`config.mk`:
```
export PLATFORM = asap7
export DESIGN_NAME = pc_sequencer
export DESIGN_NICKNAME = d
export VERILOG_FILES = /design/src/rtl/pc_seq_pkg.sv /design/src/rtl/pc_sequencer_ret_stack.sv /design/src/rtl/pc_sequencer.sv
export SDC_FILE = /design/constraint.sdc
export NUM_CORES = 1
export LEC_CHECK = 0
export BUFFER_PORTS_ARGS = -buffer_cell BUFx2_ASAP7_75t_R
export CAP_MARGIN = 20
export CORE_ASPECT_RATIO = 0.75
export CORE_MARGIN = 1.2
export CORE_UTILIZATION = 53
export CORNER = TC
export DETAILED_ROUTE_END_ITERATION = 10
export PLACE_DENSITY = 0.8
export SLEW_MARGIN = 40
export SYNTH_ARGS = -nofsm -noshare
export SYNTH_HDL_FRONTEND = slang
export SYNTH_HIERARCHICAL = 1
export SYNTH_MINIMUM_KEEP_SIZE = 0
export SYNTH_SLANG_ARGS = --single-unit
```
`constraint.sdc`:
```
# times in ps, capacitances in fF
create_clock -name clk -period 540 [get_ports clk]
set_input_delay 54 -clock clk [delete_from_list [all_inputs] [get_ports clk]]
set_output_delay 54 -clock clk [all_outputs]
set_load 1 [all_outputs]
```
`src/rtl/pc_seq_pkg.sv`:
```
// Shared types for the PC sequencer: decoded operation classes and FSM states.
// The decoder and the testbench import this package too, so the encodings
// here are the single source of truth.
package pc_seq_pkg;

  // Decoded operation class delivered by the decoder alongside instr_valid.
  // Code 7 is reserved and the sequencer treats it as a plain sequential step.
  typedef enum logic [2:0] {
    OP_SEQ    = 3'd0,
    OP_JUMP   = 3'd1,
    OP_BRANCH = 3'd2,
    OP_CALL   = 3'd3,
    OP_RET    = 3'd4,
    OP_MEM    = 3'd5,
    OP_HALT   = 3'd6,
    OP_RSVD   = 3'd7
  } op_kind_t;

  // Sequencer control states.
  typedef enum logic [1:0] {
    S_IDLE     = 2'd0,
    S_FETCH    = 2'd1,
    S_MEM_WAIT = 2'd2,
    S_HALTED   = 2'd3
  } seq_state_t;

endpackage

```
`src/rtl/pc_sequencer_ret_stack.sv`:
```
// Return-address stack for CALL/RET. The pointer counts entries (0..DEPTH),
// so full and empty are unambiguous. Entry storage is never reset; the top
// entry is only meaningful when the stack is not empty. DEPTH must be a power
// of two and at least 2 so the entry index wraps cleanly.
module ret_stack #(
  parameter int D     = 12,
  parameter int DEPTH = 4
) (
  input  logic         clk,
  input  logic         reset,
  input  logic         clear_i,
  input  logic         push_i,
  input  logic         pop_i,
  input  logic [D-1:0] data_i,
  output logic [D-1:0] data_o,
  output logic         full_o,
  output logic         empty_o
);

  localparam int IW  = $clog2(DEPTH);
  localparam int SPW = IW + 1;
  localparam logic [SPW-1:0] FULL_CNT = SPW'(DEPTH);
  localparam logic [SPW-1:0] SP_ONE   = SPW'(1);
  localparam logic [IW-1:0]  IDX_ONE  = IW'(1);

  logic [D-1:0]   mem_q [DEPTH];
  logic [SPW-1:0] sp_q;
  logic [SPW-1:0] sp_d;
  logic [IW-1:0]  wrIdx;
  logic [IW-1:0]  topIdx;

  // Write slot is the pointer's low bits; the top entry sits one below it
  // (with sp = DEPTH the low bits wrap to 0, so the top is DEPTH-1).
  assign wrIdx   = sp_q[IW-1:0];
  assign topIdx  = wrIdx - IDX_ONE;
  assign full_o  = (sp_q == FULL_CNT);
  assign empty_o = (sp_q == '0);
  assign data_o  = mem_q[topIdx];

  // Pointer next-state: clear wins, then push, then pop; overflowing or
  // underflowing requests leave the pointer untouched.
  always_comb begin
    sp_d = sp_q;
    if (clear_i) begin
      sp_d = '0;
    end else if (push_i && !full_o) begin
      sp_d = sp_q + SP_ONE;
    end else if (pop_i && !empty_o) begin
      sp_d = sp_q - SP_ONE;
    end
  end

  // Pointer register with synchronous active-low reset.
  always_ff @(posedge clk) begin
    if (!reset) begin
      sp_q <= '0;
    end else begin
      sp_q <= sp_d;
    end
  end

  // Entry storage: written on an accepted push only, never reset.
  always_ff @(posedge clk) begin
    if (reset && push_i && !clear_i && !full_o) begin
      mem_q[wrIdx] <= data_i;
    end
  end

endmodule

```
`src/rtl/pc_sequencer.sv`:
```
// PC sequencer: turns decoded per-instruction control into PC step/jump
// commands, stalls across memory operations, keeps a return-address stack
// for CALL/RET and reports halt and stack errors through sticky flags.
module pc_sequencer
  import pc_seq_pkg::*;
#(
  parameter int D     = 12,
  parameter int DEPTH = 4
) (
  input  logic         clk,
  input  logic         reset,
  input  logic         start,
  input  logic         instr_valid,
  input  logic [2:0]   op_kind,
  input  logic         cond,
  input  logic [D-1:0] jump_target,
  input  logic [D-1:0] pc_cur,
  input  logic         mem_done,
  output logic         next_flag,
  output logic         absjump_en,
  output logic [D-1:0] target,
  output logic         mem_req,
  output logic         busy,
  output logic         done,
  output logic         stack_err
);

  localparam logic [D-1:0] PC_ONE = D'(1);

  seq_state_t   state_q;
  seq_state_t   state_d;
  op_kind_t     opKind;
  logic         done_q;
  logic         err_q;
  logic         pushEn;
  logic         popEn;
  logic         stackClr;
  logic         setDone;
  logic         setErr;
  logic         stackFull;
  logic         stackEmpty;
  logic [D-1:0] stackTop;
  logic [D-1:0] retAddr;

  assign opKind  = op_kind_t'(op_kind);
  assign retAddr = pc_cur + PC_ONE;

  ret_stack #(
    .D     (D),
    .DEPTH (DEPTH)
  ) u_ret_stack (
    .clk     (clk),
    .reset   (reset),
    .clear_i (stackClr),
    .push_i  (pushEn),
    .pop_i   (popEn),
    .data_i  (retAddr),
    .data_o  (stackTop),
    .full_o  (stackFull),
    .empty_o (stackEmpty)
  );

  // State register with synchronous active-low reset.
  always_ff @(posedge clk) begin
    if (!reset) begin
      state_q <= S_IDLE;
    end else begin
      state_q <= state_d;
    end
  end

  // Next-state logic: stack faults and HALT park the core in HALTED, MEM
  // stalls until a completion pulse seen while already waiting.
  always_comb begin
    state_d = state_q;
    case (state_q)
      S_IDLE: begin
        if (start) state_d = S_FETCH;
      end
      S_FETCH: begin
        if (instr_valid) begin
          case (opKind)
            OP_CALL: if (stackFull)  state_d = S_HALTED;
            OP_RET:  if (stackEmpty) state_d = S_HALTED;
            OP_MEM:  state_d = S_MEM_WAIT;
            OP_HALT: state_d = S_HALTED;
            default: state_d = S_FETCH;
          endcase
        end
      end
      S_MEM_WAIT: begin
        if (mem_done) state_d = S_FETCH;
      end
      S_HALTED: begin
        if (start) state_d = S_FETCH;
      end
      default: state_d = S_IDLE;
    endcase
  end

  // Output logic: PC controls, stack push/pop and flag-update strobes, all
  // forced quiet while reset is held. target is zero unless a load is asked.
  always_comb begin
    next_flag  = 1'b0;
    absjump_en = 1'b0;
    target     = '0;
    mem_req    = 1'b0;
    busy       = 1'b0;
    pushEn     = 1'b0;
    popEn      = 1'b0;
    stackClr   = 1'b0;
    setDone    = 1'b0;
    setErr     = 1'b0;
    if (reset) begin
      case (state_q)
        S_IDLE: begin
          stackClr = start;
        end
        S_FETCH: begin
          busy = 1'b1;
          if (instr_valid) begin
            case (opKind)
              OP_JUMP: begin
                next_flag  = 1'b1;
                absjump_en = 1'b1;
                target     = jump_target;
              end
              OP_BRANCH: begin
                next_flag = 1'b1;
                if (cond) begin
                  absjump_en = 1'b1;
                  target     = jump_target;
                end
              end
              OP_CALL: begin
                if (stackFull) begin
                  setErr = 1'b1;
                end else begin
                  pushEn     = 1'b1;
                  next_flag  = 1'b1;
                  absjump_en = 1'b1;
                  target     = jump_target;
                end
              end
              OP_RET: begin
                if (stackEmpty) begin
                  setErr = 1'b1;
                end else begin
                  popEn      = 1'b1;
                  next_flag  = 1'b1;
                  absjump_en = 1'b1;
                  target     = stackTop;
                end
              end
              OP_MEM: begin
                mem_req = 1'b1;
              end
              OP_HALT: begin
                setDone = 1'b1;
              end
              default: begin
                next_flag = 1'b1;
              end
            endcase
          end
        end
        S_MEM_WAIT: begin
          busy      = 1'b1;
          mem_req   = 1'b1;
          next_flag = mem_done;
        end
        S_HALTED: begin
          stackClr = start;
        end
        default: begin
          busy = 1'b0;
        end
      endcase
    end
  end

  // Sticky done / stack_err flags: cleared by reset or by a restart.
  always_ff @(posedge clk) begin
    if (!reset) begin
      done_q <= 1'b0;
      err_q  <= 1'b0;
    end else if (stackClr) begin
      done_q <= 1'b0;
      err_q  <= 1'b0;
    end else begin
      if (setDone) done_q <= 1'b1;
      if (setErr)  err_q  <= 1'b1;
    end
  end

  assign done      = done_q;
  assign stack_err = err_q;

endmodule
```
`asap7_excerpts/config.mk`:
```
# Excerpt of asap7/config.mk
# The design's config.mk overrides what is set with ?=.
export DONT_USE_CELLS          = *x1p*_ASAP7* *xp*_ASAP7*
export DONT_USE_CELLS          += SDF* ICG*
export PLACE_DENSITY ?= 0.60
export MIN_ROUTING_LAYER       ?= M2
export MIN_CLK_ROUTING_LAYER   ?= M4
export MAX_ROUTING_LAYER       ?= M7
```
`asap7_excerpts/tech.lef`:
```
# Excerpt of asap7/lef/asap7_tech_1x_201209.lef
LAYER M1
  TYPE ROUTING ;
  DIRECTION VERTICAL ;
  PITCH 0.036 ;
  WIDTH 0.018 ;
END M1
LAYER M2
  TYPE ROUTING ;
  DIRECTION HORIZONTAL ;
  WIDTH 0.018 ;
  PITCH 0.045 0.036 ;
END M2
LAYER M3
  TYPE ROUTING ;
  DIRECTION VERTICAL ;
  PITCH 0.036 ;
  WIDTH 0.018 ;
END M3
LAYER M4
  TYPE ROUTING ;
  DIRECTION HORIZONTAL ;
  PITCH 0.048 ;
  WIDTH 0.024 ;
END M4
LAYER M5
  TYPE ROUTING ;
  DIRECTION VERTICAL ;
  PITCH 0.048 ;
  WIDTH 0.024 ;
END M5
LAYER M6
  TYPE ROUTING ;
  DIRECTION HORIZONTAL ;
  PITCH 0.064 ;
  WIDTH 0.032 ;
END M6
LAYER M7
  TYPE ROUTING ;
  DIRECTION VERTICAL ;
  PITCH 0.064 ;
  WIDTH 0.032 ;
  TYPE ROUTING ;
  DIRECTION VERTICAL ;
END M7
# Excerpt of asap7/lef/asap7sc7p5t_28_R_1x_220121a.lef
SITE asap7sc7p5t
  CLASS CORE ;
  SIZE 0.054 BY 0.270 ;
END asap7sc7p5t
```
`asap7_excerpts/setRC.tcl`:
```
# Excerpt of asap7/setRC.tcl
# kohm/um and fF/um, for estimates until the routed wires are extracted.
set_layer_rc -layer M2 -resistance 4.62311E-02 -capacitance 1.84542E-01
set_layer_rc -layer M3 -resistance 3.63251E-02 -capacitance 1.53955E-01
set_layer_rc -layer M4 -resistance 2.03083E-02 -capacitance 1.89434E-01
set_layer_rc -layer M5 -resistance 1.93005E-02 -capacitance 1.71593E-01
set_layer_rc -layer M6 -resistance 1.18619E-02 -capacitance 1.76146E-01
set_layer_rc -layer M7 -resistance 1.25311E-02 -capacitance 1.47030E-01
set_wire_rc -signal -resistance 3.23151E-02 -capacitance 1.73323E-01
set_wire_rc -clock -resistance 5.13971E-02 -capacitance 1.44549E-01
```
`asap7_excerpts/cells.lib`:
```
/* An excerpt, not the whole library; the values are those that the flow read. It holds, for a
   selection of cell families, the type with the most total area after synthesis of the first run.
   It also covers part of the worst setup path after layout of the first run. Some of that path's
   arcs have their delay table, in full. Where several tables fit an arc's edges, the slowest sets
   its delay; tables that set no delay on this path are left out. All files have the units and
   conditions of the first. Other cells, attributes and tables are omitted. */
/* asap7/lib/NLDM/asap7sc7p5t_AO_RVT_TT_nldm_211120.lib.gz */
library (asap7sc7p5t_AO_RVT_TT_nldm_211120) {
  delay_model : table_lookup;
  capacitive_load_unit (1,ff);
  leakage_power_unit : "1pW";
  time_unit : "1ps";
  voltage_unit : "1V";
  input_threshold_pct_fall : 50;
  input_threshold_pct_rise : 50;
  nom_temperature : 25;
  nom_voltage : 0.7;
  output_threshold_pct_fall : 50;
  output_threshold_pct_rise : 50;
  slew_lower_threshold_pct_fall : 10;
  slew_lower_threshold_pct_rise : 10;
  slew_upper_threshold_pct_fall : 90;
  slew_upper_threshold_pct_rise : 90;
  operating_conditions (PVT_0P7V_25C) {
    process : 1;
    temperature : 25;
    voltage : 0.7;
  }
  lu_table_template (delay_template_7x7_x1) {
    variable_1 : input_net_transition;
    variable_2 : total_output_net_capacitance;
  }
  cell (AO22x1_ASAP7_75t_R) {
    area : 0.13122;
    pin (Y) {
      direction : output;
      function : "(A1 * A2) + (B1 * B2)";
      max_capacitance : 46.08;
      timing () {
        related_pin : "A2";
        timing_sense : positive_unate;
        timing_type : combinational;
        when : "(A1 * !B1 * B2)";
        cell_rise (delay_template_7x7_x1) {
          index_1 ("5, 10, 20, 40, 80, 160, 320");
          index_2 ("0.72, 1.44, 2.88, 5.76, 11.52, 23.04, 46.08");
          values ( \
            "21.4434, 25.0769, 31.4204, 43.1537, 66.0302, 111.507, 202.309", \
            "22.9466, 26.574, 32.9171, 44.655, 67.5359, 113.016, 203.82", \
            "26.2418, 29.8596, 36.2066, 47.9549, 70.8388, 116.329, 207.138", \
            "31.8018, 35.4712, 41.8559, 53.6247, 76.536, 122.041, 212.85", \
            "39.4461, 43.2104, 49.6956, 61.5817, 84.5814, 130.107, 220.925", \
            "49.8044, 53.8199, 60.4123, 72.3205, 95.351, 141.084, 231.898", \
            "63.2217, 67.6722, 74.704, 86.7974, 109.601, 155.272, 246.215" \
          );
        }
      }
    }
    pin (A1) {
      direction : input;
      capacitance : 0.373286;
    }
    pin (A2) {
      direction : input;
      capacitance : 0.408576;
    }
    pin (B1) {
      direction : input;
      capacitance : 0.396932;
    }
    pin (B2) {
      direction : input;
      capacitance : 0.423442;
    }
  }
}
/* asap7/lib/NLDM/asap7sc7p5t_INVBUF_RVT_TT_nldm_220122.lib.gz */
library (asap7sc7p5t_INVBUF_RVT_TT_nldm_211120) {
  lu_table_template (delay_template_7x7_x1) {
    variable_1 : input_net_transition;
    variable_2 : total_output_net_capacitance;
  }
  cell (BUFx3_ASAP7_75t_R) {
    area : 0.08748;
    pin (Y) {
      direction : output;
      function : "A";
      max_capacitance : 92.16;
      timing () {
        related_pin : "A";
        timing_sense : positive_unate;
        timing_type : combinational;
        cell_fall (delay_template_7x7_x1) {
          index_1 ("5, 10, 20, 40, 80, 160, 320");
          index_2 ("1.44, 2.88, 5.76, 11.52, 23.04, 46.08, 92.16");
          values ( \
            "16.6395, 18.8667, 22.6254, 29.2754, 41.9648, 67.0208, 116.975", \
            "18.3329, 20.5664, 24.3236, 30.9962, 43.6936, 68.7655, 118.733", \
            "22.0225, 24.2364, 27.9728, 34.4761, 47.1618, 72.2073, 122.171", \
            "28.2286, 30.5576, 34.4179, 41.1153, 53.6814, 78.6843, 128.637", \
            "36.802, 39.3076, 43.3931, 50.3196, 63.009, 88.0221, 137.98", \
            "48.5232, 51.374, 55.7983, 62.9923, 75.8811, 100.929, 150.946", \
            "64.3952, 67.6884, 72.6856, 80.5673, 93.6845, 118.575, 168.232" \
          );
        }
      }
    }
    pin (A) {
      direction : input;
      capacitance : 0.62959;
    }
  }
}
/* asap7/lib/NLDM/asap7sc7p5t_OA_RVT_TT_nldm_211120.lib.gz */
library (asap7sc7p5t_OA_RVT_TT_nldm_211120) {
  cell (OA21x2_ASAP7_75t_R) {
    area : 0.10206;
    leakage_power () {
      value : 177.822;
    }
    pin (Y) {
      direction : output;
      function : "(A1 * B) + (A2 * B)";
      max_capacitance : 92.16;
    }
    pin (A1) {
      direction : input;
      capacitance : 0.554684;
    }
    pin (A2) {
      direction : input;
      capacitance : 0.584891;
    }
    pin (B) {
      direction : input;
      capacitance : 0.572654;
    }
  }
}
/* asap7/lib/NLDM/asap7sc7p5t_SEQ_RVT_TT_nldm_220123.lib */
library (asap7sc7p5t_SEQ_RVT_TT_nldm_220123) {
  cell (DFFHQNx1_ASAP7_75t_R) {
    area : 0.2916;
    leakage_power () {
      value : 229.737;
    }
    pin (QN) {
      direction : output;
      function : "IQN";
      max_capacitance : 46.08;
    }
    pin (CLK) {
      direction : input;
      capacitance : 0.474736;
    }
    pin (D) {
      direction : input;
      capacitance : 0.558822;
    }
    ff (IQN,IQNN) {
      clocked_on : "CLK";
      next_state : "!D";
    }
  }
}
/* asap7/lib/NLDM/asap7sc7p5t_SIMPLE_RVT_TT_nldm_211120.lib.gz */
library (asap7sc7p5t_SIMPLE_RVT_TT_nldm_211120) {
  lu_table_template (delay_template_7x7_x1) {
    variable_1 : input_net_transition;
    variable_2 : total_output_net_capacitance;
  }
  cell (AND2x2_ASAP7_75t_R) {
    area : 0.08748;
    pin (Y) {
      direction : output;
      function : "(A * B)";
      max_capacitance : 92.16;
      timing () {
        related_pin : "B";
        timing_sense : positive_unate;
        timing_type : combinational;
        cell_rise (delay_template_7x7_x1) {
          index_1 ("5, 10, 20, 40, 80, 160, 320");
          index_2 ("1.44, 2.88, 5.76, 11.52, 23.04, 46.08, 92.16");
          values ( \
            "19.3874, 22.9997, 29.2926, 41.028, 63.9819, 109.645, 200.823", \
            "21.042, 24.6474, 30.9179, 42.684, 65.5665, 111.298, 202.421", \
            "24.0901, 27.6689, 33.958, 45.7099, 68.6626, 114.338, 205.529", \
            "29.1856, 32.8519, 39.2134, 50.9233, 73.883, 119.549, 210.757", \
            "35.9253, 39.6315, 46.0417, 57.8838, 80.9535, 126.654, 217.862", \
            "44.7857, 48.6958, 55.1477, 66.9493, 90.0904, 136.087, 227.247", \
            "55.5272, 59.9823, 66.7524, 78.5316, 101.355, 147.208, 238.648" \
          );
        }
      }
    }
    pin (A) {
      direction : input;
      capacitance : 0.483326;
    }
    pin (B) {
      direction : input;
      capacitance : 0.526322;
    }
  }
  cell (NAND2x1_ASAP7_75t_R) {
    area : 0.08748;
    leakage_power () {
      value : 91.2355;
    }
    pin (Y) {
      direction : output;
      function : "(!A) + (!B)";
      max_capacitance : 46.08;
    }
    pin (A) {
      direction : input;
      capacitance : 0.990183;
    }
    pin (B) {
      direction : input;
      capacitance : 0.990331;
    }
  }
}
```
* After elaboration in Yosys (flattened, before gate mapping) *
Memories as Yosys holds them, arrays and structs flattened.
Cells that the tools add are included.

storage, ports and cells
  register bits after elaboration = 7
  memory bits (writable) = 48
  bits of input ports = 33
  output and inout port bits = 18
  word-level logic and storage cells = 96
  memories = 1

cells by class
  add/sub/neg operators = 4
  equal/unequal tests = 15
  muxes and demuxes = 55
  bitwise operators = 1
  reductions and logical operators = 16

memory list
  memory             words  bits a word  rd ports  clocked after memory_dff  wr ports  line                          RTL
  u_ret_stack.mem_q  4      12           1         0                         1         pc_sequencer_ret_stack.sv:26  logic [D-1:0] mem_q [DEPTH];

operator list
  kind                                                 number
  2-to-1 mux 12 bit                                    6
  one-hot mux 12 bit (4 select lines)                  1
  2-to-1 mux 1 bit                                     34
  adder 12 x 1 -> 12 bit, second input constant        1
  equality test 3 bit, second input constant           4
  2-to-1 mux 2 bit                                     5
  one-hot mux 2 bit (4 select lines)                   1
  OR reduction 2 bit                                   4
  equality test 3 x 2 -> 1 bit, second input constant  2
  2-to-1 mux 3 bit                                     2
  != test 3 x 2 -> 1 bit, second input constant        2
  one-hot mux 1 bit (2 select lines)                   3
  one-hot mux 2 bit (3 select lines)                   1
  logical AND 1 bit                                    5
  AND reduction 5 bit                                  1
  equality test 2 bit, second input constant           2
  != test 2 bit, second input constant                 2
  one-hot mux 1 bit (4 select lines)                   1
  adder 3 x 1 -> 3 bit, second input constant          1
  equality test 3 x 1 -> 1 bit, second input constant  1
  logical NOT 1 bit                                    3
  logical NOT 3 bit                                    1
  one-hot mux 1 bit (3 select lines)                   1
  subtractor 3 x 1 -> 3 bit, second input constant     1
  6 further kinds                                      6

* Depth between registers and ports, before layout *
Gate-level depths: netlist of the first run.

  depth in word-level cells = 11
  depth in mapped cells = 11
  mapped depth without buffers = 8

* Modules after synthesis *
The synthesis of the first run kept the hierarchy.

by module, submodules not included
  module        times used  cells an instance  area an instance (µm²)  seq. area each (µm²)
  ret_stack     1           268                34.992                  14.872
  pc_sequencer  1           111                12.189                  1.166

* Worst setup path after synthesis of the first run *
No wires, ideal clock.

  kind = reg-to-reg
  from = register u_ret_stack.sp_q[1]
  to = memory u_ret_stack.mem_q[3][10]
  arrival time = 345.5 ps
  data required time = 522.0 ps
  path slack = 176.6 ps
  cell stages (with the launch flop) = 12
  path buffers = 4
  path through = DFFHQNx1 -> BUFx6f -> BUFx2 -> AND3x1 -> INVx1 -> AND3x1 -> INVx1 -> OR5x1 -> BUFx3 -> BUFx3 -> NAND2x1 -> OA21x2

between the ends
  cells in the longest elaborated chain, start to end = 11

RTL lines
  element                                 line                          RTL
  start, declared                         pc_sequencer_ret_stack.sv:27  logic [SPW-1:0] sp_q;
  start signal, assigned                  pc_sequencer_ret_stack.sv:58  sp_q <= sp_d;
  equality test 3 bit                     pc_sequencer_ret_stack.sv:36  assign full_o = (sp_q == FULL_CNT);
  net stackFull                           pc_sequencer.sv:40            logic stackFull;
  2-to-1 mux 1 bit                        pc_sequencer.sv:136           if (stackFull) begin
  2-to-1 mux 1 bit                        pc_sequencer.sv:122           case (opKind)
  2-to-1 mux 1 bit                        pc_sequencer.sv:121           if (instr_valid) begin
  2-to-1 mux 1 bit                        pc_sequencer.sv:115           case (state_q)
  2-to-1 mux 1 bit                        pc_sequencer.sv:114           if (reset) begin
  net pushEn                              pc_sequencer.sv:35            logic pushEn;
  logical AND 1 bit (3 in a row)          pc_sequencer_ret_stack.sv:64  if (reset && push_i && !clear_i && !full_o) begin
  2-to-1 mux 1 bit                        pc_sequencer_ret_stack.sv:64
  2-to-1 mux 1 bit (implied by the code)  pc_sequencer_ret_stack.sv:65  mem_q[wrIdx] <= data_i;
  end, declared                           pc_sequencer_ret_stack.sv:26

The timed path passes the listed nets, and every way through them passes these cells.

* Final worst setup path of the first run *
  from = register u_ret_stack.sp_q[1]
  to = output target[1]

RTL lines
  element                              line                          RTL
  logical NOT 3 bit                    pc_sequencer_ret_stack.sv:37  assign empty_o = (sp_q == '0);
  net stackEmpty                       pc_sequencer.sv:41            logic stackEmpty;
  2-to-1 mux 12 bit                    pc_sequencer.sv:146           if (stackEmpty) begin
  one-hot mux 12 bit (4 select lines)  pc_sequencer.sv:122
  2-to-1 mux 12 bit                    pc_sequencer.sv:121
  2-to-1 mux 12 bit                    pc_sequencer.sv:115
  2-to-1 mux 12 bit                    pc_sequencer.sv:114
  end, declared                        pc_sequencer.sv:21            output logic [D-1:0] target,

The timed path passes the listed nets, and every way through them passes these cells.

* Use of the excerpt's cells after synthesis of the first run *
instances and area
  cell              number  area (µm²)
  DFFHQNx1          55      16.038
  NAND2x1           57      4.986
  OA21x2            41      4.184
  AND2x2            20      1.750
  AO22x1            12      1.575
  BUFx3             7       0.612
  other types (27)  187     18.035
  total             379     47.181

* Slew, load and delay along the final worst setup path of the first run *
Loads are pin plus wire capacitance. Wire resistance can move a delay away from a plain table lookup.

launch
  kind = reg-to-output
  launch clock arrival = 58.4 ps

arc by arc
  cell      pins     edges       input wire delay (ps)  input slew (ps)  load (fF)  arc delay (ps)
  DFFHQNx1  CLK->QN  rise->fall  0.0                    28.8             1.27       56.9
  BUFx3     A->Y     fall->fall  0.1                    23.4             37.58      56.5
  AND3x4    C->Y     fall->fall  11.8                   105.7            2.64       58.2
  INVx1     A->Y     fall->rise  0.1                    14.3             0.65       9.6
  AND3x1    B->Y     rise->rise  0.0                    10.2             11.01      66.4
  AO22x1    A2->Y    rise->rise  0.8                    105.5            0.66       42.4
  AND2x2    B->Y     rise->rise  0.1                    14.3             0.57       20.2
  BUFx2     A->Y     rise->rise  0.0                    10.1             1.42       18.9

end of the path
  arrival time = 400.5 ps
  data required time = 486.0 ps
  path slack = 85.5 ps

==> results_tabular.tex, run 1 <==
\begin{tabular}{lr}
\hline
Metric & Value \\
\hline
\multicolumn{2}{l}{\textbf{Outcome}} \\
\quad Outcome & complete, no violations \\
\multicolumn{2}{l}{\textbf{Setup path}} \\
\quad Top fanout value on the critical path & 45 \\
\quad Maximum cell stage delay along the critical path & 66 ps \\
\quad RR Startpoint & state\_q[0] \\
\quad Critical path, cell by cell & BUFx3 -> AND3x4 -> INVx1 -> AND3x1 -> AO22x1 -> AND2x2 -> BUFx2 \\
\quad Worst R2R End & u\_ret\_stack/mem\_q[1][1] \\
\quad Crit path DAT & 401 ps \\
\quad Cell at the slowest stage of the critical path & AND3x1\_ASAP7\_75t\_R \\
\quad Kind of critical path & reg2out \\
\quad CP startpoint kind & flip-flop \\
\quad Worst r2r path cells & 10 \\
\quad Category of the worst setup path capture point & output port \\
\quad Worst endpoint required time & 486 ps \\
\quad Worst reg2reg setup slack & 114 ps \\
\quad Buffers and inverters on the worst path & 3 \\
\quad Top Family by Delay on Critical Path & simple AND/OR/NAND/NOR gates \\
\multicolumn{2}{l}{\textbf{Floorplan}} \\
\quad Die Width & 13.29 um \\
\quad Rows & 29 \\
\quad Total Die Area & 140.5 um2 \\
\quad Y dimension of the die & 10.57 um \\
\quad Core footprint & 84.56 um2 \\
\quad Initial core utilization & 55.79\% \\
\quad Top-level I/O count & 51 \\
\multicolumn{2}{l}{\textbf{Routing}} \\
\quad Total detailed-routing wirelength & 896 um \\
\quad Number of optimization iterations in the first detailed-route pass & 2 \\
\quad DRC marker count from the first detailed-route iteration & 93 \\
\quad Count of nets left with antenna violations after detail routing & 0 \\
\quad Post-DR vias/cell & 6.975 \\
\quad Routed wire length per instance & 1.863 um \\
\quad DRC viols & 0 \\
\quad Number of vias after detailed routing & 3,355 \\
\multicolumn{2}{l}{\textbf{Synthesis}} \\
\quad Post-synthesis cell area & 47.18 um2 \\
\quad Count of warnings emitted by yosys & 33 \\
\quad Post-synthesis async set-or-reset flop share & 0\% \\
\quad Primary flip-flop cell chosen by synthesis mapping & DFFHQNx1\_ASAP7\_75t\_R \\
\quad Syn Inst Count & 379 \\
\quad Synth area leader & DFFHQNx1\_ASAP7\_75t\_R \\
\quad Main area contributors after synthesis & DFFHQNx1\_ASAP7\_75t\_R (34\%), NAND2x1\_ASAP7\_75t\_R (11\%), OA21x2\_ASAP7\_75t\_R (8.9\%) \\
\quad Sequential share of the synthesized area & 33.99\% \\
\quad Post-synth top area share & 33.99\% \\
\quad Flops \& latches, synth & 55 \\
\quad Per-instance average area after synthesis & 0.1245 um2 \\
\quad Number of nets produced by synthesis & 412 \\
\quad Count of distinct cell types in the synthesized netlist & 33 \\
\multicolumn{2}{l}{\textbf{Final layout}} \\
\quad Layout-stage area growth over the synthesis result & 11.22\% \\
\quad Fraction of layout instances using a drive strength above 1 & 42.79\% \\
\quad Inserted Diodes & 0 \\
\quad Most frequent cells in the layout & NAND2x1\_ASAP7\_75t\_R (57), DFFHQNx1\_ASAP7\_75t\_R (55), BUFx2\_ASAP7\_75t\_R (50) \\
\quad Final layout net count & 455 \\
\quad Most common library cell in the layout ignoring fill and taps & NAND2x1\_ASAP7\_75t\_R \\
\multicolumn{2}{l}{\textbf{Power}} \\
\quad Sw power & 0.05713 mW \\
\quad Net Sw Frac & 24.73\% \\
\quad Peak VDD IR & 2.580 mV \\
\quad Power share of the clock group & 29.1\% \\
\quad Cell leakage power & 55.38 nW \\
\quad Internal power & 0.1738 mW \\
\quad Combinational share of power & 14.1\% \\
\quad Part of the total power dissipated in sequential elements & 56.8\% \\
\quad Power density relative to cell area & 4403 mW/mm2 \\
\multicolumn{2}{l}{\textbf{Clock tree}} \\
\quad Clock slew seen by the registers of the worst setup and hold paths & 29 ps \\
\quad Clock sink total & 55 \\
\quad Number of buffers on the longest clock path & 2 \\
\quad CTS Root Buffer Type & BUFx4\_ASAP7\_75t\_R \\
\quad CTS Hold Bufs & 0 \\
\quad Insertion delay of the later-clocked pin in the worst-skew pair & 59 ps \\
\quad TritonCTS clock tree & done \\
\quad Number of buffers created by CTS & 5 \\
\quad H-tree depth reported by CTS & 2 \\
\quad Post-cts resize count & 0 \\
\quad Post-CTS setup buffers & 0 \\
\multicolumn{2}{l}{\textbf{Timing}} \\
\quad Max frequency & 2200 MHz \\
\quad Smallest setup slack after layout & 85.47 ps \\
\quad Min cycle time layout & 454.5 ps \\
\quad Final Hold Fails & 0 \\
\quad Clock Skew & 4.551 ps \\
\quad Slew headroom & 57.95\% \\
\quad Final slew viol count & 0 \\
\quad Sum Neg Setup Slack & 0 ps \\
\quad Number of endpoints failing setup at the final stage & 0 \\
\quad Actual transition at the worst max-transition pin & 134.6 ps \\
\quad Unrepaired setup endpoints after global routing & no \\
\quad Final period utilization & 84.17\% \\
\multicolumn{2}{l}{\textbf{Min path}} \\
\quad Hold Crit Depth & 3 \\
\quad Hold crit path type & in2reg \\
\quad End of the worst hold path & stack\_err \\
\quad Source of the worst hold timing path & start \\
\multicolumn{2}{l}{\textbf{Place}} \\
\quad HPWL after detailed placement & 660.4 um \\
\quad Final Wtd Congestion & 0.5625 \\
\quad Worst-case setup slack after placement & 120.2 ps \\
\quad Count of input and output buffers & 50 \\
\multicolumn{2}{l}{\textbf{Global route}} \\
\quad Vias in the first global route & 3,188 \\
\quad Residual overflow from global routing & 0 \\
\quad Largest net degree at the start of global routing & 46 \\
\quad Overall track demand over capacity in global routing & 7.858\% \\
\quad First-pass GRT wire length & 1466 um \\
\multicolumn{2}{l}{\textbf{Flow run}} \\
\quad Max-cap viol count & 0 \\
\hline
\end{tabular}
==> power groups by stage <==
| stage | registers, mW | logic (mW) | clock network (mW) |
|---|---|---|---|
| global placement | 0.136 | 0.0320 | 0 |
| detailed placement | 0.136 | 0.0324 | 0 |
| global route | 0.131 | 0.0343 | 0.0714 |
| CTS | 0.131 | 0.0326 | 0.0678 |
| floorplan | 0.136 | 0.0245 | 0 |
| finish | 0.131 | 0.0326 | 0.0672 |
==> synth_stat cells (5+ instances only) <==
master and n:
AND2x2_ASAP7_75t_R 20, AND3x1_ASAP7_75t_R 13, AND4x1_ASAP7_75t_R 5, AO21x1_ASAP7_75t_R 31, AO22x1_ASAP7_75t_R 12, BUFx2_ASAP7_75t_R 15, BUFx3_ASAP7_75t_R 7, DFFHQNx1_ASAP7_75t_R 55
INVx1_ASAP7_75t_R 28, NAND2x1_ASAP7_75t_R 57, NOR2x1_ASAP7_75t_R 15, OA211x2_ASAP7_75t_R 17, OA21x2_ASAP7_75t_R 41, OAI21x1_ASAP7_75t_R 12, OR2x2_ASAP7_75t_R 14, XNOR2x2_ASAP7_75t_R 5
XOR2x2_ASAP7_75t_R 7
==> through the flow <==
stage	hold slack (ps)	instance area, um2	std cells	total power [mW]	utilization, %
3_3_place_gp	65.06	50.49	465	0.1683	59.71
5_1_grt	19.64	52.47	481	0.2372	62.05
3_5_place_dp	64.51	51.57	473	0.1688	60.98
2_1_floorplan	63.64	47.18	379	0.1606	-
4_1_cts	20.36	52.47	481	0.2317	62.05
6_report	21.39	52.47	481	0.2310	62.05
==> tightest hold or removal path: stages <==
cell and delay [ps]:
BUFx2_ASAP7_75t_R 17, NAND2x1_ASAP7_75t_R 10, AND3x1_ASAP7_75t_R 16
==> flip-flops by register name, indices dropped and copies added (netlist names) <==
name               flops
u_ret_stack/sp_q       3
stack_err              1
state_q                2
done                   1
u_ret_stack/mem_q     48
==> area by class of cell <==
type / instances / area [um2]
Fill cell: 434 / 32.09
Tap cell: 58 / 1.691
Sequential cell: 55 / 16.04
Multi-Input combinational cell: 268 / 27.40
Clock buffer: 7 / 0.8311
Inverter: 30 / 1.371
Clock inverter: 1 / 0.07290
Timing Repair Buffer: 62 / 5.074
==> layer usage <==
| layer | vias up | share of wire (%) | GRT usage [%] | wire (um) |
|---|---|---|---|---|
| M1 | 1366 | - | - | - |
| M2 | 1763 | 40 | 18.24 | 360 |
| M3 | 184 | 46 | 14.98 | 414 |
| M4 | 42 | 10 | 3.162 | 91 |
| M5 | 0 | 3.3 | 1.860 | 30 |
| M6 | 0 | 0 | 0 | 0 |
| M7 | - | 0 | 0 | 0 |
==> kinds of logic after synthesis <==
| logic type | count (synthesis) | synth area share, % |
|---|---|---|
| buffers and inverters | 56 | 7.942 |
| AO/OA/AOI/OAI | 120 | 27.10 |
| AND/OR/NAND/NOR | 135 | 26.51 |
| flip-flops | 55 | 33.99 |
| XOR/XNOR | 13 | 4.450 |
==> worst max path at each step <==
| stage | startpoint | end | slack (ps) | depth (start not counted) |
|---|---|---|---|---|
| after floorplan | u_ret_stack/sp_q[1] | u_ret_stack/mem_q[3][10] | 177 | 11 |
| after global placement | state_q[0] | u_ret_stack/mem_q[1][0] | 120 | 8 |
| after detailed placement | state_q[0] | u_ret_stack/mem_q[1][0] | 120 | 10 |
| after CTS | u_ret_stack/sp_q[1] | target[11] | 88 | 7 |
| after global routing | u_ret_stack/sp_q[1] | target[11] | 71 | 7 |
| final | u_ret_stack/sp_q[1] | target[1] | 85 | 7 |
No activity file was read; power rests on OpenSTA's default activity.
==> inputs of run 2 (changes only) <==
CORE_UTILIZATION = 52   (was 53)
PLACE_DENSITY = 0.82   (was 0.8)
clock period = 370 ps   (was 540 ps; I/O delays follow)
==> results_tabular.tex, run 2 (synthesis gave the netlist of run 1 again) <==
\begin{tabular}{lr}
\hline
Metric & Value \\
\hline
\multicolumn{2}{l}{\textbf{Final layout}} \\
\quad Most frequent cells in the layout & NAND2x1\_ASAP7\_75t\_R (57), DFFHQNx1\_ASAP7\_75t\_R (55), BUFx2\_ASAP7\_75t\_R (51) (was NAND2x1\_ASAP7\_75t\_R (57), DFFHQNx1\_ASAP7\_75t\_R (55), BUFx2\_ASAP7\_75t\_R (50)) \\
\quad Inserted Diodes & 0 (unchanged) \\
\quad Max FFs per register & 48 (unchanged) \\
\quad Final layout net count & 469 (was 455) \\
\quad Layout-stage area growth over the synthesis result & 15.64\% (was 11.22\%) \\
\quad Fraction of layout instances using a drive strength above 1 & 45.31\% (was 42.79\%) \\
\quad Most common library cell in the layout ignoring fill and taps & NAND2x1\_ASAP7\_75t\_R (unchanged) \\
\quad Filler instances & 447 (was 434) \\
\quad Top reg by flops & u\_ret\_stack/mem\_q (unchanged) \\
\quad Cell area after layout & 54.56 um2 (was 52.47 um2) \\
\quad Core Util, Final & 63.88\% (was 62.05\%) \\
\quad Count of non-filler cells in the finished layout & 495 (was 481) \\
\quad Leading registers by flop count & u\_ret\_stack/mem\_q (48), u\_ret\_stack/sp\_q (3), state\_q (2) (unchanged) \\
\multicolumn{2}{l}{\textbf{Setup path}} \\
\quad Critical path, cell by cell & BUFx4f -> AND3x4 -> INVx1 -> AND3x4 -> BUFx6f -> AO22x1 -> AND2x2 -> BUFx2 (was BUFx3 -> AND3x4 -> INVx1 -> AND3x1 -> AO22x1 -> AND2x2 -> BUFx2) \\
\quad Top fanout value on the critical path & 19 (was 45) \\
\quad Cell at the slowest stage of the critical path & DFFHQNx1\_ASAP7\_75t\_R (was AND3x1\_ASAP7\_75t\_R) \\
\quad Buffers and inverters on the worst path & 4 (was 3) \\
\quad Top Family by Delay on Critical Path & buffers and inverters (was simple AND/OR/NAND/NOR gates) \\
\quad Maximum cell stage delay along the critical path & 61 ps (was 66 ps) \\
\quad Worst endpoint required time & 333 ps (was 486 ps) \\
\quad CP startpoint kind & flip-flop (unchanged) \\
\quad Critical path's most frequent cell & AND3x4\_ASAP7\_75t\_R \\
\quad Category of the worst setup path capture point & output port (unchanged) \\
\quad Crit path DAT & 323 ps (was 401 ps) \\
\quad Kind of critical path & reg2out (unchanged) \\
\multicolumn{2}{l}{\textbf{Power}} \\
\quad Part of the total power dissipated in sequential elements & 52.9\% (was 56.8\%) \\
\quad Cell leakage power & 60.29 nW (was 55.38 nW) \\
\quad Sw power & 0.08396 mW (was 0.05713 mW) \\
\quad Internal power & 0.2780 mW (was 0.1738 mW) \\
\quad Peak VDD IR & 3.437 mV (was 2.580 mV) \\
\quad Combinational share of power & 13.6\% (was 14.1\%) \\
\quad Power density relative to cell area & 6636 mW/mm2 (was 4403 mW/mm2) \\
\quad Sum of internal, switching and leakage power & 0.3621 mW (was 0.2310 mW) \\
\quad Power share of the clock group & 33.5\% (was 29.1\%) \\
\quad Net Sw Frac & 23.19\% (was 24.73\%) \\
\multicolumn{2}{l}{\textbf{Timing}} \\
\quad Unrepaired setup endpoints after global routing & no (unchanged) \\
\quad Min cycle time layout & 359.9 ps \\
\quad Smallest setup slack after layout & 10.12 ps (was 85.47 ps) \\
\quad Number of endpoints failing setup at the final stage & 0 (unchanged) \\
\quad Final slew viol count & 0 (unchanged) \\
\quad Clock Skew & 4.582 ps (was 4.551 ps) \\
\quad Final period utilization & 97.26\% \\
\quad Max frequency & 2779 MHz \\
\quad Final Hold Fails & 0 (unchanged) \\
\quad Actual transition at the worst max-transition pin & 88.16 ps (was 134.6 ps) \\
\quad Worst hold slack after final layout & 1.777 ps (was 21.39 ps) \\
\quad Slew headroom & 72.45\% (was 57.95\%) \\
\quad Sum Neg Setup Slack & 0 ps (unchanged) \\
\multicolumn{2}{l}{\textbf{Clock tree}} \\
\quad Number of buffers created by CTS & 5 (unchanged) \\
\quad CTS Hold Bufs & 0 (unchanged) \\
\quad Clock slew seen by the registers of the worst setup and hold paths & 31 ps (was 29 ps) \\
\quad Number of buffers on the longest clock path & 2 (unchanged) \\
\quad Clock sink total & 55 (unchanged) \\
\quad Insertion delay of the later-clocked pin in the worst-skew pair & 59 ps (about the same) \\
\quad CTS Root Buffer Type & BUFx4\_ASAP7\_75t\_R (unchanged) \\
\quad H-tree depth reported by CTS & 2 (unchanged) \\
\quad TritonCTS clock tree & done (unchanged) \\
\multicolumn{2}{l}{\textbf{Routing}} \\
\quad Routed wire length per instance & 1.952 um (was 1.863 um) \\
\quad DRC viols & 0 (unchanged) \\
\quad Post-DR vias/cell & 7.038 (was 6.975) \\
\quad Total detailed-routing wirelength & 966 um (was 896 um) \\
\quad Number of optimization iterations in the first detailed-route pass & 4 (was 2) \\
\quad DRC marker count from the first detailed-route iteration & 122 (was 93) \\
\quad Number of vias after detailed routing & 3,484 (was 3,355) \\
\quad Count of nets left with antenna violations after detail routing & 0 (unchanged) \\
\multicolumn{2}{l}{\textbf{Min path}} \\
\quad Hold crit path type & in2reg (unchanged) \\
\multicolumn{2}{l}{\textbf{Global route}} \\
\quad Overall track demand over capacity in global routing & 8.218\% (was 7.858\%) \\
\quad Vias in the first global route & 3,311 (was 3,188) \\
\quad Residual overflow from global routing & 0 (unchanged) \\
\quad First-pass GRT wire length & 1545 um (was 1466 um) \\
\quad Largest net degree at the start of global routing & 25 (was 46) \\
\multicolumn{2}{l}{\textbf{Outcome}} \\
\quad Outcome & complete, no violations (unchanged) \\
\multicolumn{2}{l}{\textbf{Floorplan}} \\
\quad Core footprint & 85.41 um2 (was 84.56 um2) \\
\quad Die Width & 13.40 um (was 13.29 um) \\
\quad Total Die Area & 142.7 um2 (was 140.5 um2) \\
\quad Y dimension of the die & 10.65 um (was 10.57 um) \\
\quad Rows & 29 (unchanged) \\
\quad Top-level I/O count & 51 (unchanged) \\
\quad Initial core utilization & 55.24\% (was 55.79\%) \\
\multicolumn{2}{l}{\textbf{Place}} \\
\quad DP Area & 51.69 um2 (was 51.57 um2) \\
\quad Cell count after placement & 476 (was 473) \\
\quad HPWL after detailed placement & 658.8 um (was 660.4 um) \\
\quad Final Wtd Congestion & 0.5600 (was 0.5625) \\
\quad Worst-case setup slack after placement & 31.63 ps (was 120.2 ps) \\
\quad Count of input and output buffers & 50 (unchanged) \\
\multicolumn{2}{l}{\textbf{Flow run}} \\
\quad Max-cap viol count & 0 (unchanged) \\
\hline
\end{tabular}
-- run 2: cell types whose count changed in the layout (fill, tap and decap cells not counted), sizes merged --
cell and delta:
OA21 +1, INV -1, BUF +14
-- run 2: worst register-to-register path: stages, from the launching register on --
cell and delay, ps:
DFFHQNx1_ASAP7_75t_R 61, INVx1_ASAP7_75t_R 20, AND3x1_ASAP7_75t_R 31, AND2x2_ASAP7_75t_R 27, AND3x1_ASAP7_75t_R 30, INVx1_ASAP7_75t_R 20
OR5x1_ASAP7_75t_R 75, BUFx6f_ASAP7_75t_R 36, NAND2x1_ASAP7_75t_R 15, OA21x2_ASAP7_75t_R 23
-- run 2: worst paths after layout --
check                                 end  slack (ps)                    start  cells past startpoint
setup reg to reg  u_ret_stack/mem_q[3][2]          20               state_q[0]                      9
hold / removal                  stack_err           2                    start                      3
hold reg to reg   u_ret_stack/mem_q[1][0]          65  u_ret_stack/mem_q[1][0]                      2
setup / recovery                target[2]          10      u_ret_stack/sp_q[0]                      8
-- run 2: what timing repair did --
action | CTS | global route
gates resized for setup | 3 | 15
gates cloned | 2 | 2
setup endpoints to repair | 12 | 12
setup buffers | 4 | 4
-- run 2: power groups by stage --
stage,Sequential [mW],Combinational (mW),Clock [mW]
after floorplan,0.199,0.0357,0
after global placement,0.199,0.0472,0
after detailed placement,0.199,0.0479,0
after CTS,0.192,0.0485,0.122
after global routing,0.192,0.0521,0.126
final,0.192,0.0493,0.121
-- run 2: area by class of cell --
type | instances | area [um2] | area share [%]
Sequential cell | 55 | 16.04 | 29.40
Multi-Input combinational cell | 269 | 27.61 | 50.61
Tap cell | 58 | 1.691 | 3.100
Clock buffer | 8 | 1.225 | 2.245
Inverter | 30 | 1.429 | 2.619
Timing Repair Buffer | 75 | 6.561 | 12.03
-- run 2: routing by layer --
layer / vias up / track usage (%) / wire length [um]
M1: 1396 / - / -
M2: 1824 / 19.56 / 367
M3: 219 / 15.98 / 453
M4: 45 / 2.045 / 102
M5: 0 / 2.203 / 43
M6: 0 / 0 / 0
M7: - / 0 / 0
==> inputs of run 3 (changes only) <==
CORE_UTILIZATION = 40   (was 52)
PLACE_DENSITY = 0.67   (was 0.82)
SKIP_CTS_REPAIR_TIMING = 1   (was not set)
==> results_tabular.tex, run 3 (synthesis gave the netlist of run 1 again) <==
\begin{tabular}{lr}
\hline
Metric & Value \\
\hline
\multicolumn{2}{l}{\textbf{Setup path}} \\
\quad Worst reg2reg setup slack & 9 ps (was 20 ps) \\
\quad Critical path depth in cells & 8 (unchanged) \\
\quad CP startpoint kind & flip-flop (unchanged) \\
\quad Maximum cell stage delay along the critical path & 70 ps (was 61 ps) \\
\quad Top Family by Delay on Critical Path & buffers and inverters (unchanged) \\
\quad Buffers and inverters on the worst path & 4 (unchanged) \\
\quad Worst r2r path cells & 9 (unchanged) \\
\quad Category of the worst setup path capture point & output port (unchanged) \\
\quad RR Startpoint & state\_q[0] (unchanged) \\
\quad Worst R2R End & u\_ret\_stack/mem\_q[1][2] (was u\_ret\_stack/mem\_q[3][2]) \\
\quad Cell at the slowest stage of the critical path & DFFHQNx1\_ASAP7\_75t\_R (unchanged) \\
\quad Critical path, cell by cell & BUFx10 -> AND3x4 -> INVx1 -> AND3x1 -> BUFx6f -> AO22x1 -> AND2x2 -> BUFx2 (was BUFx4f -> AND3x4 -> INVx1 -> AND3x4 -> BUFx6f -> AO22x1 -> AND2x2 -> BUFx2) \\
\quad Top fanout value on the critical path & 14 (was 19) \\
\quad Worst endpoint required time & 333 ps (about the same) \\
\quad Launching element of the worst setup path & u\_ret\_stack/sp\_q[1] (was u\_ret\_stack/sp\_q[0]) \\
\quad Crit path DAT & 326 ps (was 323 ps) \\
\quad Kind of critical path & reg2out (unchanged) \\
\multicolumn{2}{l}{\textbf{Routing}} \\
\quad Routed wire length per instance & 1.907 um (was 1.952 um) \\
\quad DRC viols & 0 (unchanged) \\
\quad DRC marker count from the first detailed-route iteration & 81 (was 122) \\
\quad Total M4 wirelength after detailed routing & 72 um (was 102 um) \\
\quad Count of nets left with antenna violations after detail routing & 0 (unchanged) \\
\quad Post-DR vias/cell & 6.756 (was 7.038) \\
\quad M2 layer wirelength in the final routing & 427 um (was 367 um) \\
\quad Number of vias after detailed routing & 3,405 (was 3,484) \\
\quad Number of optimization iterations in the first detailed-route pass & 3 (was 4) \\
\quad M3 wirelength from detailed routing & 423 um (was 453 um) \\
\quad Total detailed-routing wirelength & 961 um (was 966 um) \\
\multicolumn{2}{l}{\textbf{Global route}} \\
\quad M4 usage in global routing & 2.159\% (was 2.045\%) \\
\quad GRT M3 Usage & 11.68\% (was 15.98\%) \\
\quad Most used routing layer & M2 (unchanged) \\
\quad Largest net degree at the start of global routing & 46 (was 25) \\
\quad Residual overflow from global routing & 0 (unchanged) \\
\quad Global routing usage on M2 & 15.25\% (was 19.56\%) \\
\quad First-pass GRT wire length & 1451 um (was 1545 um) \\
\quad Vias in the first global route & 3,081 (was 3,311) \\
\quad Overall track demand over capacity in global routing & 6.321\% (was 8.218\%) \\
\multicolumn{2}{l}{\textbf{Power}} \\
\quad Net Sw Frac & 26.06\% (was 23.19\%) \\
\quad Peak VDD IR & 2.499 mV (was 3.437 mV) \\
\quad Internal power & 0.2525 mW (was 0.2780 mW) \\
\quad Power density relative to cell area & 6281 mW/mm2 (was 6636 mW/mm2) \\
\quad Combinational share of power & 14.4\% (was 13.6\%) \\
\quad Power share of the clock group & 29.6\% (was 33.5\%) \\
\quad Cell leakage power & 58.73 nW (was 60.29 nW) \\
\quad Sw power & 0.08902 mW (was 0.08396 mW) \\
\quad Part of the total power dissipated in sequential elements & 56.0\% (was 52.9\%) \\
\multicolumn{2}{l}{\textbf{Clock tree}} \\
\quad TritonCTS clock tree & done (unchanged) \\
\quad Clock sink total & 55 (unchanged) \\
\quad Clock slew seen by the registers of the worst setup and hold paths & 32 ps (was 31 ps) \\
\quad CTS Root Buffer Type & BUFx4\_ASAP7\_75t\_R (unchanged) \\
\quad Number of buffers on the longest clock path & 2 (unchanged) \\
\quad Insertion delay of the later-clocked pin in the worst-skew pair & 61 ps (was 59 ps) \\
\quad H-tree depth reported by CTS & 2 (unchanged) \\
\quad Number of buffers created by CTS & 5 (unchanged) \\
\multicolumn{2}{l}{\textbf{Timing}} \\
\quad Worst hold slack after final layout & 8.970 ps (was 1.777 ps) \\
\quad Clock Skew & 4.594 ps (was 4.582 ps) \\
\quad Sum Neg Setup Slack & 0 ps (unchanged) \\
\quad Smallest setup slack after layout & 6.867 ps (was 10.12 ps) \\
\quad Max frequency & 2754 MHz (was 2779 MHz) \\
\quad Number of endpoints failing setup at the final stage & 0 (unchanged) \\
\quad Slew headroom & 70.98\% (was 72.45\%) \\
\quad Final slew viol count & 0 (unchanged) \\
\quad Min cycle time layout & 363.1 ps (was 359.9 ps) \\
\quad Actual transition at the worst max-transition pin & 92.85 ps (was 88.16 ps) \\
\quad Final period utilization & 98.14\% (was 97.26\%) \\
\quad Unrepaired setup endpoints after global routing & yes (was no) \\
\quad Final Hold Fails & 0 (unchanged) \\
\multicolumn{2}{l}{\textbf{Final layout}} \\
\quad Core Util, Final & 47.49\% (was 63.88\%) \\
\quad Final layout net count & 468 (was 469) \\
\quad Leading registers by flop count & u\_ret\_stack/mem\_q (48), u\_ret\_stack/sp\_q (3), state\_q (2) (unchanged) \\
\quad Layout-stage area growth over the synthesis result & 15.27\% (was 15.64\%) \\
\quad Cell area after layout & 54.38 um2 (was 54.56 um2) \\
\quad Max FFs per register & 48 (unchanged) \\
\quad Inserted Diodes & 0 (unchanged) \\
\quad Most common library cell in the layout ignoring fill and taps & NAND2x1\_ASAP7\_75t\_R (unchanged) \\
\quad Fraction of layout instances using a drive strength above 1 & 45.18\% (was 45.31\%) \\
\quad Most frequent cells in the layout & NAND2x1\_ASAP7\_75t\_R (57), DFFHQNx1\_ASAP7\_75t\_R (55), BUFx2\_ASAP7\_75t\_R (51) (unchanged) \\
\quad Top reg by flops & u\_ret\_stack/mem\_q (unchanged) \\
\multicolumn{2}{l}{\textbf{Floorplan}} \\
\quad Die Width & 14.94 um (was 13.40 um) \\
\quad Top-level I/O count & 51 (unchanged) \\
\quad Total Die Area & 176.4 um2 (was 142.7 um2) \\
\quad Y dimension of the die & 11.81 um (was 10.65 um) \\
\quad Rows & 34 (was 29) \\
\quad Core footprint & 114.5 um2 (was 85.41 um2) \\
\quad Initial core utilization & 41.20\% (was 55.24\%) \\
\multicolumn{2}{l}{\textbf{Min path}} \\
\quad Hold Crit Depth & 2 (was 3) \\
\quad Hold crit path type & in2reg (unchanged) \\
\quad Source of the worst hold timing path & reset (was start) \\
\quad End of the worst hold path & stack\_err (unchanged) \\
\multicolumn{2}{l}{\textbf{Place}} \\
\quad Count of input and output buffers & 50 (unchanged) \\
\quad HPWL after detailed placement & 643.6 um (was 658.8 um) \\
\quad Final Wtd Congestion & 0.5082 (was 0.5600) \\
\quad Worst-case setup slack after placement & 11.02 ps (was 31.63 ps) \\
\quad DP Area & 51.42 um2 (was 51.69 um2) \\
\multicolumn{2}{l}{\textbf{Flow run}} \\
\quad Max-cap viol count & 0 (unchanged) \\
\multicolumn{2}{l}{\textbf{Outcome}} \\
\quad Outcome & complete, no violations (unchanged) \\
\hline
\end{tabular}
## run 3: final cells by class
type                            instances  area [um2]
Clock buffer                            6      0.7144
Sequential cell                        55       16.04
Fill cell                             573       60.13
Multi-Input combinational cell        269       27.51
Timing Repair Buffer                   74       6.313
Tap cell                               68       1.983
Inverter                               30       1.400
Clock inverter                          2      0.4228
## run 3: stage by stage
step,total power [mW],cells
after floorplan,0.2343,379
after global placement,0.2465,481
after detailed placement,0.2470,481
after CTS,0.3419,489
after global routing,0.3508,504
final,0.3416,504
## run 3: per-layer routing
metal | vias to the layer above | part of all wire (%)
M1 | 1394 | -
M2 | 1815 | 44
M3 | 160 | 44
M4 | 36 | 7.5
M5 | 0 | 3.9
M6 | 0 | 0
M7 | - | 0
## run 3: power groups by stage
stage | registers [mW] | logic, mW | clock network, mW
final | 0.191 | 0.0492 | 0.101
after global routing | 0.192 | 0.0519 | 0.107
after global placement | 0.199 | 0.0475 | 0
after floorplan | 0.199 | 0.0357 | 0
after detailed placement | 0.199 | 0.0480 | 0
after CTS | 0.191 | 0.0481 | 0.102
## run 3: how the worst max path moves through the flow
stage / to / slack (ps)
after CTS: target[5] / -22
final: target[5] / 7
after floorplan: u_ret_stack/mem_q[3][10] / 7
after global routing: target[4] / -2
after detailed placement: u_ret_stack/mem_q[1][2] / 11
after global placement: u_ret_stack/mem_q[1][5] / 19
